File: src/rtl/config_routing_mux.sv
// Scan-configured N:1 routing mux: a serial shadow selector, a commit-loaded active selector,
// and a binary select tree that is either combinational or registered after every level.
module config_routing_mux #(
  parameter int INPUTS    = 26,
  parameter int SEL_WIDTH = $clog2(INPUTS),
  parameter bit PIPELINED = 1'b0
) (
  input  logic              clock,
  input  logic              reset,
  input  logic              config_enable,
  input  logic              config_in,
  output logic              config_out,
  input  logic              config_commit,
  input  logic [INPUTS-1:0] data_in,
  output logic              data_out
);

  localparam int EXT = 1 << SEL_WIDTH;

  logic [SEL_WIDTH-1:0] r_shadow;
  logic [SEL_WIDTH-1:0] r_active;
  logic [SEL_WIDTH-1:0] w_shadowNext;

  assign w_shadowNext = SEL_WIDTH'({config_in, r_shadow} >> 1);

  // Commit copies the pre-edge shadow, so a shift in the same cycle does not leak into active.
  always_ff @(posedge clock) begin
    if (reset) begin
      r_shadow <= '0;
      r_active <= '0;
    end else begin
      if (config_enable) r_shadow <= w_shadowNext;
      if (config_commit) r_active <= r_shadow;
    end
  end

  assign config_out = r_shadow[0];

  for (genvar k = SEL_WIDTH; k >= 1; k--) begin : g_level
    logic [(1<<k)-1:0]     w_in;
    logic [k-1:0]          w_sin;
    logic [(1<<(k-1))-1:0] w_half;
    logic [(1<<(k-1))-1:0] w_out;

    // Zero-extension makes out-of-range selectors route constant 0.
    if (k == SEL_WIDTH) begin : g_top
      assign w_in  = EXT'(data_in);
      assign w_sin = r_active;
    end else begin : g_inner
      assign w_in  = g_level[k+1].w_out;
      assign w_sin = g_level[k+1].g_sel.w_sout;
    end

    assign w_half = w_sin[k-1] ? w_in[(1<<k)-1 -: (1<<(k-1))] : w_in[(1<<(k-1))-1:0];

    if (PIPELINED) begin : g_pipe
      logic [(1<<(k-1))-1:0] r_half;
      always_ff @(posedge clock) begin
        if (reset) r_half <= '0;
        else       r_half <= w_half;
      end
      assign w_out = r_half;
    end else begin : g_comb
      assign w_out = w_half;
    end

    // Remaining selector bits travel with their data so each output uses one consistent selector.
    if (k > 1) begin : g_sel
      logic [k-2:0] w_sout;
      if (PIPELINED) begin : g_pipe
        logic [k-2:0] r_sel;
        always_ff @(posedge clock) begin
          if (reset) r_sel <= '0;
          else       r_sel <= w_sin[k-2:0];
        end
        assign w_sout = r_sel;
      end else begin : g_comb
        assign w_sout = w_sin[k-2:0];
      end
    end
  end

  assign data_out = g_level[1].w_out[0];

endmodule

File: config.mk
export PLATFORM = asap7
export DESIGN_NAME = config_routing_mux
export DESIGN_NICKNAME = d
export VERILOG_FILES = /design/src/rtl/config_routing_mux.sv
export SDC_FILE = /design/constraint.sdc
export NUM_CORES = 1
export LEC_CHECK = 0
export BUFFER_PORTS_ARGS = -buffer_cell BUFx3_ASAP7_75t_R
export CELL_PAD_IN_SITES_DETAIL_PLACEMENT = 0
export CELL_PAD_IN_SITES_GLOBAL_PLACEMENT = 2
export CORE_ASPECT_RATIO = 0.9
export CORE_MARGIN = 0.5
export CORE_UTILIZATION = 27
export CORNER = TC
export DETAILED_ROUTE_END_ITERATION = 8
export PLACE_DENSITY = 0.81
export SLEW_MARGIN = 20
export SYNTH_ARGS = -nofsm -noshare
export SYNTH_HDL_FRONTEND = slang
export SYNTH_SLANG_ARGS = --single-unit
export TNS_END_PERCENT = 20
File: constraint.sdc
# times in ps, capacitances in fF
create_clock -name clock -period 225 [get_ports clock]
set_input_delay 11.25 -clock clock [delete_from_list [all_inputs] [get_ports clock]]
set_output_delay 11.25 -clock clock [all_outputs]
set_load 2 [all_outputs]
# Yosys cells after proc, flatten, opt, wreduce, memory -nomap -nowiden
# Cells that the tools add are included.
[word_totals]
rom_bits = 0
elab_cells = 7
ramBits = 0
latch_bits = 0
regBits = 10
memories = 0
output_inout_bits = 2
in_bits = 31
[op_classes]
n_mux = 5
bitwise = 0
multipliers = 0
n_reduce_logical = 0
add_sub_neg = 0
n_div = 0
magnitude_cmp = 0
n_eq_ne = 0
shift = 0
[op_table]
columns = ["cell", "n"]
rows = [
  ["16-bit two-way mux", 1],
  ["8-bit two-way mux", 1],
  ["4-bit two-way mux", 1],
  ["2-bit two-way mux", 1],
  ["1-bit two-way mux", 1],
]

# Longest topological paths before layout
# Gate-level depths: netlist (run 1).
[depth]
word_depth = 5
mapped_depth = 6
depth_no_buf = 5

# Worst setup path before layout (run 1)
# Ideal clock, no wire load.
[synth_path]
path_type = "register to output"
start = "register r_active[3] (netlist: g_level[5].w_sin[3])"
end = "output port data_out"
path_buffers = 1
required_ps = 213.8
arrival_time_ps = 212.6
slack_ps = 1.1
stages_incl_launch_ff = 7
cell_sequence = "DFFHQNx1 BUFx6f NAND2x1 OA211x2 OAI21x1 AND3x1 AND4x2"
[synth_via]
elab_chain_len = 4
[synth_rtl]
columns = ["item", "line", "source"]
rows = [
  ["from (decl)", "21", "logic [SEL_WIDTH-1:0] r_active;"],
  ["from (signal assigned)", "33", "if (config_commit) r_active <= r_shadow;"],
  ["8-bit two-way mux", "54", "assign w_half = w_sin[k-1] ? w_in[(1<<k)-1 -: (1<<(k-1))] : w_in[(1<<(k-1))-1:0];"],
  ["4-bit two-way mux", "54", ""],
  ["2-bit two-way mux", "54", ""],
  ["1-bit two-way mux", "54", ""],
  ["to (decl)", "15", "output logic data_out"],
]
# No other way between the ends.

# Worst setup path after layout (run 1)
# Same ends and word-level chain as after synthesis.

==> run metrics, run 1 <==
Die X-Extent between 7 and 8 um; first-pass GRT wire length 334 um; fin nets about 160; Root Buffer BUFx2; PD cells about 10,000 mW/mm^2; Inst Count DP approximately 170; slack of the critical path -61.01 ps; Row Count 21; clock net sink count 10; area delta synth->final 51.56%; detailed-route wire length about 200 um; fin area roughly 15 um^2; P_int roughly 110 uW; routed wl M4 between 20 and 25 um; via count just over 900; core area between 30 and 40 um^2; largest net degree at the start of global routing 11; instance count of the mapped netlist a little under 90; postcts setup bufs 0; top layer in use M5; Worst Max-Slew Pin Slew around 50 ps; clk buf depth 2; HP Class input port to flop; sequence of cells on the critical path BUFx3, AND2x2, AO21x1, AO32x1, OR4x1, AND4x2, BUFx3; DR WL M3 ~94 um; Ys Warns 1; leading register cell type out of synthesis DFFHQNx1; antenna violation net count after detailed routing 0; Synth area leader DFFHQNx1; achievable frequency 3496 MHz; Commonest cells post-synth 14 x INVx1, 14 x NAND2x1, 14 x OA211x2; CTS tree built; Die Span Y 6.727 um; DP Wirelength around 170 um; post-synthesis register bit count 10; # port buffers 32; Area after DPL about 14 um^2; Final Hold Fails 0; Area contributors post-synth DFFHQNx1 30%, OA211x2 17%, NAND2x1 12%; Most common cell on crit path BUFx3; Async SR Flop Fraction 0%; Worst Skew between 2 and 2.5 ps; register-to-register setup slack 66 ps; drt initial violations 9; top cell type's share of synthesized area 29.63%; post-synth cell types 16; Final period util 127.1%; RSZ-0062 raised after global routing yes; Finished Layout Cells about 170; headroom to the max-slew limit 84.73%; gr ovfl total 0; Finished Core Util between 40% and 50%; drt pass-1 iters 2; H-Tree Depth 1; CTS clk-pin slew, worst paths about 20 ps; status finished, violations left; Fin Setup TNS -61.01 ps; Final setup viols 1; vias in the first global route approximately 900; Ports 33; share of layout cells above drive strength 1 53.79%; n_diodes 0; Syn Nets approximately 120; Comb pwr share a little over a third; failing checks setup timing; Final Max Slew Viols 0; CP max-delay cell DFFHQNx1; Req. time, crit path 214 ps; Netlist Area Pre-Place ~9.8 um^2; leak pwr between 10 and 15 nW; register area share after synthesis between 20% and 30%; switching part of the total 26.63%; worst path arrival time ~270 ps; Clk pwr share a little over a quarter; Max Cap Viol 0; CP peak stage delay 66 ps; routed length per placed instance roughly 1.2 um; critical setup path kind flop to output port; Flop pwr share just under 40%; worst vdd ir 2.223 mV; vias per inst around 5.3; Initial Util a little over a quarter; post-route M2 wirelength between 80 and 90 um; post-route minimum period between 200 and 300 ps; Syn Area/Cell approximately 0.11 um^2; Clock Latency Late Sink roughly 40 ps; Tot Pwr between 150 and 200 uW; total die area ~50 um^2; CTS buffer count 3; routability cong. about 0.49; NetSw a little over 40 uW; DRC Markers 0; Critical Path End Type output port; CP Launch Type flop; GRT Resource Usage Total under 10%; worst-path maximum fanout 4
[per-stage QoR]
step	setup slack [ps]	hold WS, ps
after floorplan	1.117	30.65
after global placement	-17.89	45.72
after detailed placement	-17.76	46.07
after CTS	-61.01	0.5946
after global routing	-69.04	4.912
final	-61.01	7.964
[cell type report]
class                           count  area, um^2
Inverter                           14      0.6124
Timing Repair Buffer               43       3.805
Tap cell                           42       1.225
Multi-Input combinational cell     61       6.022
Fill cell                         188       20.91
Sequential cell                    10       2.916
Clock buffer                        4      0.3353
[logic make-up (layout without fill, tap and decap cells)]
logic type,count (synthesis),count (layout),share of synthesized area (%)
AND/OR/NAND/NOR,34,34,30.96
buffers and inverters,17,61,9.185
flip-flops,10,10,29.63
AO/OA/AOI/OAI,27,27,30.22
[registers in the layout, summed over array words and instances (netlist names)]
name	flops
r_shadow	5
g_level.w_sin	5
[power by group through the flow]
stage	clock network, mW	registers, mW	logic [mW]
after floorplan	0	0.0621	0.0306
after detailed placement	0	0.0613	0.0521
final	0.0398	0.0595	0.0527
after CTS	0.0404	0.0595	0.0527
after global placement	0	0.0612	0.0520
after global routing	0.0428	0.0597	0.0551
[timing repair]
item                                    in CTS  in global routing
endpoints found under the setup margin       1                  1
endpoints found under the hold margin        0                  1
resized for setup                            1                  0
cloned                                       0                  0
pin swaps                                    5                  0
hold buffers                                 0                  1
[cell usage in the layout (no fill, tap or decap), types with 3 or more instances in the layout]
master / Yosys / layout
AND3x1: 4 / 4
INVx1: 14 / 14
DFFHQNx1: 10 / 10
BUFx3: 0 / 41
OR4x1: 3 / 3
NAND2x1: 14 / 14
AO21x1: 8 / 8
AND2x2: 9 / 9
OA211x2: 14 / 14
BUFx2: 2 / 4
[layer usage]
layer  GRT usage [%]  vias up
M7                 0        -
M6                 0        0
M5             2.754        0
M4             1.515       19
M3             11.29       58
M2             11.59      448
M1                 -      397
[critical path, delay by kind of cell (launching register included)]
kind / cells / cell delay (ps)
AO/OA/AOI/OAI: 2 / 50
buffers and inverters: 2 / 47
flip-flops: 1 / 66
AND/OR/NAND/NOR: 3 / 72
[worst paths after layout]
path / cells after the start / startpoint / end
worst max-delay path: 7 / g_level[5].w_sin[3]$_SDFFE_PP0P_ / data_out
worst min-delay path: 2 / config_enable / r_shadow[2]$_SDFFE_PP0P_
worst max register to register: 3 / g_level[5].w_sin[3]$_SDFFE_PP0P_ / g_level[5].w_sin[3]$_SDFFE_PP0P_
worst min register to register: 2 / r_shadow[2]$_SDFFE_PP0P_ / r_shadow[1]$_SDFFE_PP0P_
No activity file was read; power rests on OpenSTA's default activity.
==> inputs of run 2 (changes only) <==
Settings changed: REMOVE_ABC_BUFFERS set to 1.
==> run 2 against run 1 <==
Compared with the run above:
- the run still ends with setup timing unresolved
- non-clock buffer count stayed put
- sequential cell count stayed put
- cell area is 0.39% higher
- critical path depth stayed put
==> run metrics, run 2 (synthesis gave the netlist of run 1 again) <==
status finished, violations left (unchanged); failing checks setup timing (unchanged); CP Launch Type flop (unchanged); drt initial violations 16 (was 9); Final setup viols 1 (unchanged); antenna violation net count after detailed routing 0 (unchanged); DRC Markers 0 (unchanged); core area 35.82 um^2 (unchanged); detailed-route wire length 210 um (was 206 um); DP Worst Slack -18.25 ps (was -17.76 ps); largest net degree at the start of global routing 11 (unchanged); vias per inst 5.328 (was 5.299); first-pass GRT wire length 343 um (was 334 um); achievable frequency 3507 MHz (was 3496 MHz); worst vdd ir 2.163 mV (was 2.223 mV); total die area 49.53 um^2 (unchanged); Final Max Slew Viols 0 (unchanged); clock net sink count 10 (unchanged); final hold slack 7.188 ps (was 7.964 ps); via count 927 (was 922); Final Hold Fails 0 (unchanged); Tot Pwr 153.3 uW (was 152.0 uW); n_diodes 0 (unchanged); Worst Max-Slew Pin Slew 49.13 ps (was 48.86 ps); DP Wirelength 171.1 um (was 172.1 um); fin nets 164 (unchanged); Inst Count DP 166 (was 169); H-Tree Depth 1 (unchanged); routed length per placed instance 1.207 um (was 1.184 um); Ports 33 (unchanged); Initial Util 27.47% (unchanged); slack of the critical path -60.13 ps (was -61.01 ps); RSZ-0062 raised after global routing yes (unchanged); CTS tree built (unchanged); Finished Layout Cells 174 (unchanged); post-route minimum period 285.1 ps (was 286.0 ps); gr ovfl total 0 (unchanged); CTS buffer count 3 (unchanged); Root Buffer BUFx2 (unchanged); commonest non-fill, non-tap cell in the layout BUFx3 (unchanged); Req. time, crit path 214 ps (about the same); Die Span Y 6.727 um (unchanged); leak pwr 12.96 nW (was 12.81 nW); HP Class input port to flop (unchanged); PD cells 10,240 mW/mm^2 (was 10,190 mW/mm^2); Worst Skew 0.9756 ps (was 2.418 ps); CTS clk-pin slew, worst paths 21 ps (was 20 ps); most frequent cells in the layout 40 x BUFx3, 14 x INVx1, 14 x NAND2x1, 14 x OA211x2, 10 x DFFHQNx1 (was 41 x BUFx3, 14 x INVx1, 14 x NAND2x1, 14 x OA211x2, 10 x DFFHQNx1); Max Cap Viol 0 (unchanged); clk buf depth 2 (unchanged); Final period util 126.7% (was 127.1%); Clock Latency Late Sink 39 ps (about the same); GRT Resource Usage Total 5.697% (was 5.554%); Finished Core Util 41.80% (was 41.64%); area delta synth->final 52.16% (was 51.56%); # port buffers 32 (unchanged); vias in the first global route 862 (was 896); Row Count 21 (unchanged); headroom to the max-slew limit 84.65% (was 84.73%); share of layout cells above drive strength 1 53.79% (unchanged); Die X-Extent 7.363 um (unchanged); worst-path maximum fanout 7 (was 4); Critical Path End Type output port (unchanged); critical setup path kind flop to output port (unchanged); worst path arrival time 274 ps (was 275 ps); drt pass-1 iters 4 (was 2); routability cong. 0.4739 (was 0.4885); fillers 195 (was 188)
[run 2: timing repair]
action,CTS,global route
setup endpoints to repair,1,1
hold buffers,0,1
hold endpoints to repair,0,1
resized for setup,1,2
gates cloned,1,0
pin swaps,4,10
setup buffers,2,0
[run 2: stage by stage]
stage	TNS [ps]	cell area, um^2
2_1_floorplan	-33.73	9.550
3_3_place_gp	-16.57	14.24
3_5_place_dp	-18.25	14.24
4_1_cts	-62.25	14.84
5_1_grt	-68.85	14.97
6_report	-60.13	14.97
[run 2: final timing paths]
path / slack (ps) / depth (start not counted) / to / startpoint
min reg2reg: 81 / 2 / r_shadow[1]$_SDFFE_PP0P_ / r_shadow[2]$_SDFFE_PP0P_
max reg2reg: 68 / 3 / g_level[5].w_sin[3]$_SDFFE_PP0P_ / g_level[5].w_sin[3]$_SDFFE_PP0P_
min: 7 / 2 / r_shadow[2]$_SDFFE_PP0P_ / config_enable
max: -60 / 7 / data_out / g_level[5].w_sin[3]$_SDFFE_PP0P_
[run 2: layout make-up]
type	instances	area, um^2	share of cell area [%]
Multi-Input combinational cell	61	6.022	40.21
Timing Repair Buffer	43	3.864	25.80
Sequential cell	10	2.916	19.47
Tap cell	42	1.225	8.179
Inverter	14	0.6124	4.090
Clock buffer	4	0.3353	2.240
[run 2: where the power goes]
part / switching (mW) / internal [mW] / total [mW] / leakage [nW]
logic: 0.0195 / 0.0340 / 0.0536 / 10.4
clock network: 0.0189 / 0.0217 / 0.0407 / 0.341
registers: 0.00295 / 0.0562 / 0.0591 / 2.26
[run 2: critical path, cell delays in order (launching register included)]
cell      delay, ps
DFFHQNx1         64
BUFx3            30
AND2x2           21
AO21x1           15
AO221x1          24
AND3x1           25
AND4x2           35
BUFx3            19
[run 2: routing by layer]
layer  wire length, um  global-route usage, %
M2                  89                  12.66
M5                   7                  1.804
M6                   0                      0
M7                   0                      0
M4                  23                  2.228
M3                  90                  11.16
==> inputs of run 3 (changes only) <==
Settings changed: CELL_PAD_IN_SITES_DETAIL_PLACEMENT 0 to not set, CELL_PAD_IN_SITES_GLOBAL_PLACEMENT 2 to not set, CORE_UTILIZATION 27 to 40, HOLD_SLACK_MARGIN set to 6.0, PLACE_DENSITY 0.81 to 0.71.
==> run 3 against run 2 <==
Compared with the run above:
- the run still ends with setup timing unresolved
- setup slack improved by 1.5 ps
- sequential share of layout area increased by 0.61 points
- worst hold slack improved by 5.0 ps
- first-iteration DRC count decreased by 6.3%
- clock power decreased by 1%
- clock skew increased by 1.6 ps
- largest cell class unchanged
==> run metrics, run 3 (synthesis gave the netlist of run 1 again) <==
status finished, violations left (unchanged); failing checks setup timing (unchanged); Max Cap Viol 0 (unchanged); total die area 35.53 um^2 (was 49.53 um^2); Final setup viols 1 (unchanged); most frequent cells in the layout 40 x BUFx3, 14 x INVx1, 14 x NAND2x1, 14 x OA211x2, 10 x DFFHQNx1 (unchanged); Final period util 126.0% (was 126.7%); Final Hold Fails 0 (unchanged); DP Wirelength 163 um (was 171.1 um); hold path start config_commit (was config_enable); first-pass GRT wire length 343 um (unchanged); Finished Core Util 61.03% (was 41.80%); Clk pwr share 26.6% (was 26.5%); Ports 33 (unchanged); H-Tree Depth 1 (unchanged); Area after DPL 14.04 um^2 (was 14.24 um^2); GRT Resource Usage Total 7.414% (was 5.697%); clock net sink count 10 (unchanged); vias in the first global route 955 (was 862); NetSw 40.63 uW (was 41.39 uW); leak pwr 12.43 nW (was 12.96 nW); Comb pwr share 34.0% (was 34.9%); Die X-Extent 6.228 um (was 7.363 um); P_int 110.6 uW (was 111.9 uW); share of layout cells above drive strength 1 53.44% (was 53.79%); headroom to the max-slew limit 83.06% (was 84.65%); largest net degree at the start of global routing 11 (unchanged); post-route minimum period 283.6 ps (was 285.1 ps); CTS clk-pin slew, worst paths 21 ps (about the same); DP Worst Slack -17.48 ps (was -18.25 ps); worst-path maximum fanout 9 (was 7); Worst Skew 2.561 ps (was 0.9756 ps); drt pass-1 iters 2 (was 4); HP Class input port to flop (unchanged); Clock Latency Late Sink 40 ps (was 39 ps); Critical Path End Type output port (unchanged); CTS buffer count 3 (unchanged); Initial Util 41.36% (was 27.47%); fin nets 163 (was 164); Root Buffer BUFx2 (unchanged); area delta synth->final 47.56% (was 52.16%); Req. time, crit path 214 ps (about the same); antenna violation net count after detailed routing 0 (unchanged); # port buffers 32 (unchanged); slack of the critical path -58.60 ps (was -60.13 ps); fin area 14.52 um^2 (was 14.97 um^2); routed length per placed instance 1.182 um (was 1.207 um); worst vdd ir 4.923 mV (was 2.163 mV); Worst Max-Slew Pin Slew 54.21 ps (was 49.13 ps); critical setup path kind flop to output port (unchanged); Flop pwr share 39.4% (was 38.6%); gr ovfl total 0 (unchanged); core area 23.79 um^2 (was 35.82 um^2); n_diodes 0 (unchanged); R2R depth 3 (unchanged); routability cong. 0.4722 (was 0.4739); CTS tree built (unchanged); Final Max Slew Viols 0 (unchanged); register-to-register setup slack 72 ps (was 68 ps); PD cells 10,410 mW/mm^2 (was 10,240 mW/mm^2); Fin Setup TNS -58.60 ps (was -60.13 ps); Hold EP g_level[5].w_sin[3]$_SDFFE_PP0P_ (was r_shadow[2]$_SDFFE_PP0P_); CP Launch Type flop (unchanged); worst path arrival time 272 ps (was 274 ps); drt initial violations 15 (was 16); via count 930 (was 927); RSZ-0062 raised after global routing yes (unchanged); postcts setup bufs 0 (was 2); Crit Reg-Reg Startpoint g_level[5].w_sin[3]$_SDFFE_PP0P_ (unchanged); commonest non-fill, non-tap cell in the layout BUFx3 (unchanged); detailed-route wire length 195 um (was 210 um); clk buf depth 2 (unchanged); worst hold stages 2 (unchanged); Die Span Y 5.705 um (was 6.727 um); DRC Markers 0 (unchanged); vias per inst 5.636 (was 5.328); Tot Pwr 151.2 uW (was 153.3 uW); switching part of the total 26.87% (was 26.99%); worst reg2reg path endpoint g_level[5].w_sin[3]$_SDFFE_PP0P_ (unchanged); Row Count 17 (was 21); achievable frequency 3526 MHz (was 3507 MHz)
## run 3: cell types whose count changed in the layout (fill, tap and decap cells not counted)
cell,delta
BUFx6f,-2
BUFx2,+1
## run 3: area by class of cell
type | count | area, um^2
inverter | 14 | 0.6124
fill | 146 | 9.273
sequential | 10 | 2.916
timing repair buffer | 42 | 3.645
multi-input combinational | 61 | 6.022
clock buffer | 4 | 0.3353
tap | 34 | 0.9914
## run 3: repair_timing
| item | 4_1_cts | 5_1_grt |
|---|---|---|
| gates cloned | 0 | 0 |
| hold buffers | 1 | 1 |
| pin swaps | 6 | 0 |
| endpoints found under the setup margin | 1 | 1 |
| resized for setup | 0 | 0 |
| hold endpoints to repair | 1 | 2 |
## run 3: metal layers
layer / wire length (um) / up-vias / track usage (%)
M5: 10 / 0 / 2.506
M4: 14 / 21 / 2.532
M6: 0 / 0 / 0
M2: 77 / 460 / 17.46
M1: - / 395 / -
M3: 93 / 54 / 14.03
M7: 0 / - / 0
## run 3: worst max-delay path by stage
stage | start | slack, ps | to | cells after the start
2_1_floorplan | g_level[5].w_sin[3]$_SDFFE_PP0P_ | -34 | data_out | 5
3_3_place_gp | g_level[5].w_sin[3]$_SDFFE_PP0P_ | -13 | data_out | 7
3_5_place_dp | g_level[5].w_sin[3]$_SDFFE_PP0P_ | -17 | data_out | 7
4_1_cts | g_level[5].w_sin[3]$_SDFFE_PP0P_ | -60 | data_out | 7
5_1_grt | g_level[5].w_sin[3]$_SDFFE_PP0P_ | -68 | data_out | 7
6_report | g_level[5].w_sin[3]$_SDFFE_PP0P_ | -59 | data_out | 7
## run 3: per-stage QoR
| step | std cells | hold WS, ps |
|---|---|---|
| 2_1_floorplan | 85 | 30.39 |
| 3_3_place_gp | 159 | 45.85 |
| 3_5_place_dp | 159 | 45.84 |
| 4_1_cts | 164 | 7.801 |
| 5_1_grt | 165 | 11.02 |
| 6_report | 165 | 12.14 |
## run 3: power by group through the flow
stage,clock network [mW],logic [mW],registers [mW]
finish,0.0403,0.0513,0.0596
global route,0.0425,0.0537,0.0598
CTS,0.0406,0.0512,0.0596
detailed placement,0,0.0507,0.0615
global placement,0,0.0505,0.0614
floorplan,0,0.0273,0.0628
## run 3: worst max-delay path, cell delays in order, from the launching register on
cell and delay (ps):
DFFHQNx1 62, BUFx3 32, NAND2x1 10, OA211x2 36, OAI21x1 13, AND3x1 24, AND4x2 35, BUFx3 19
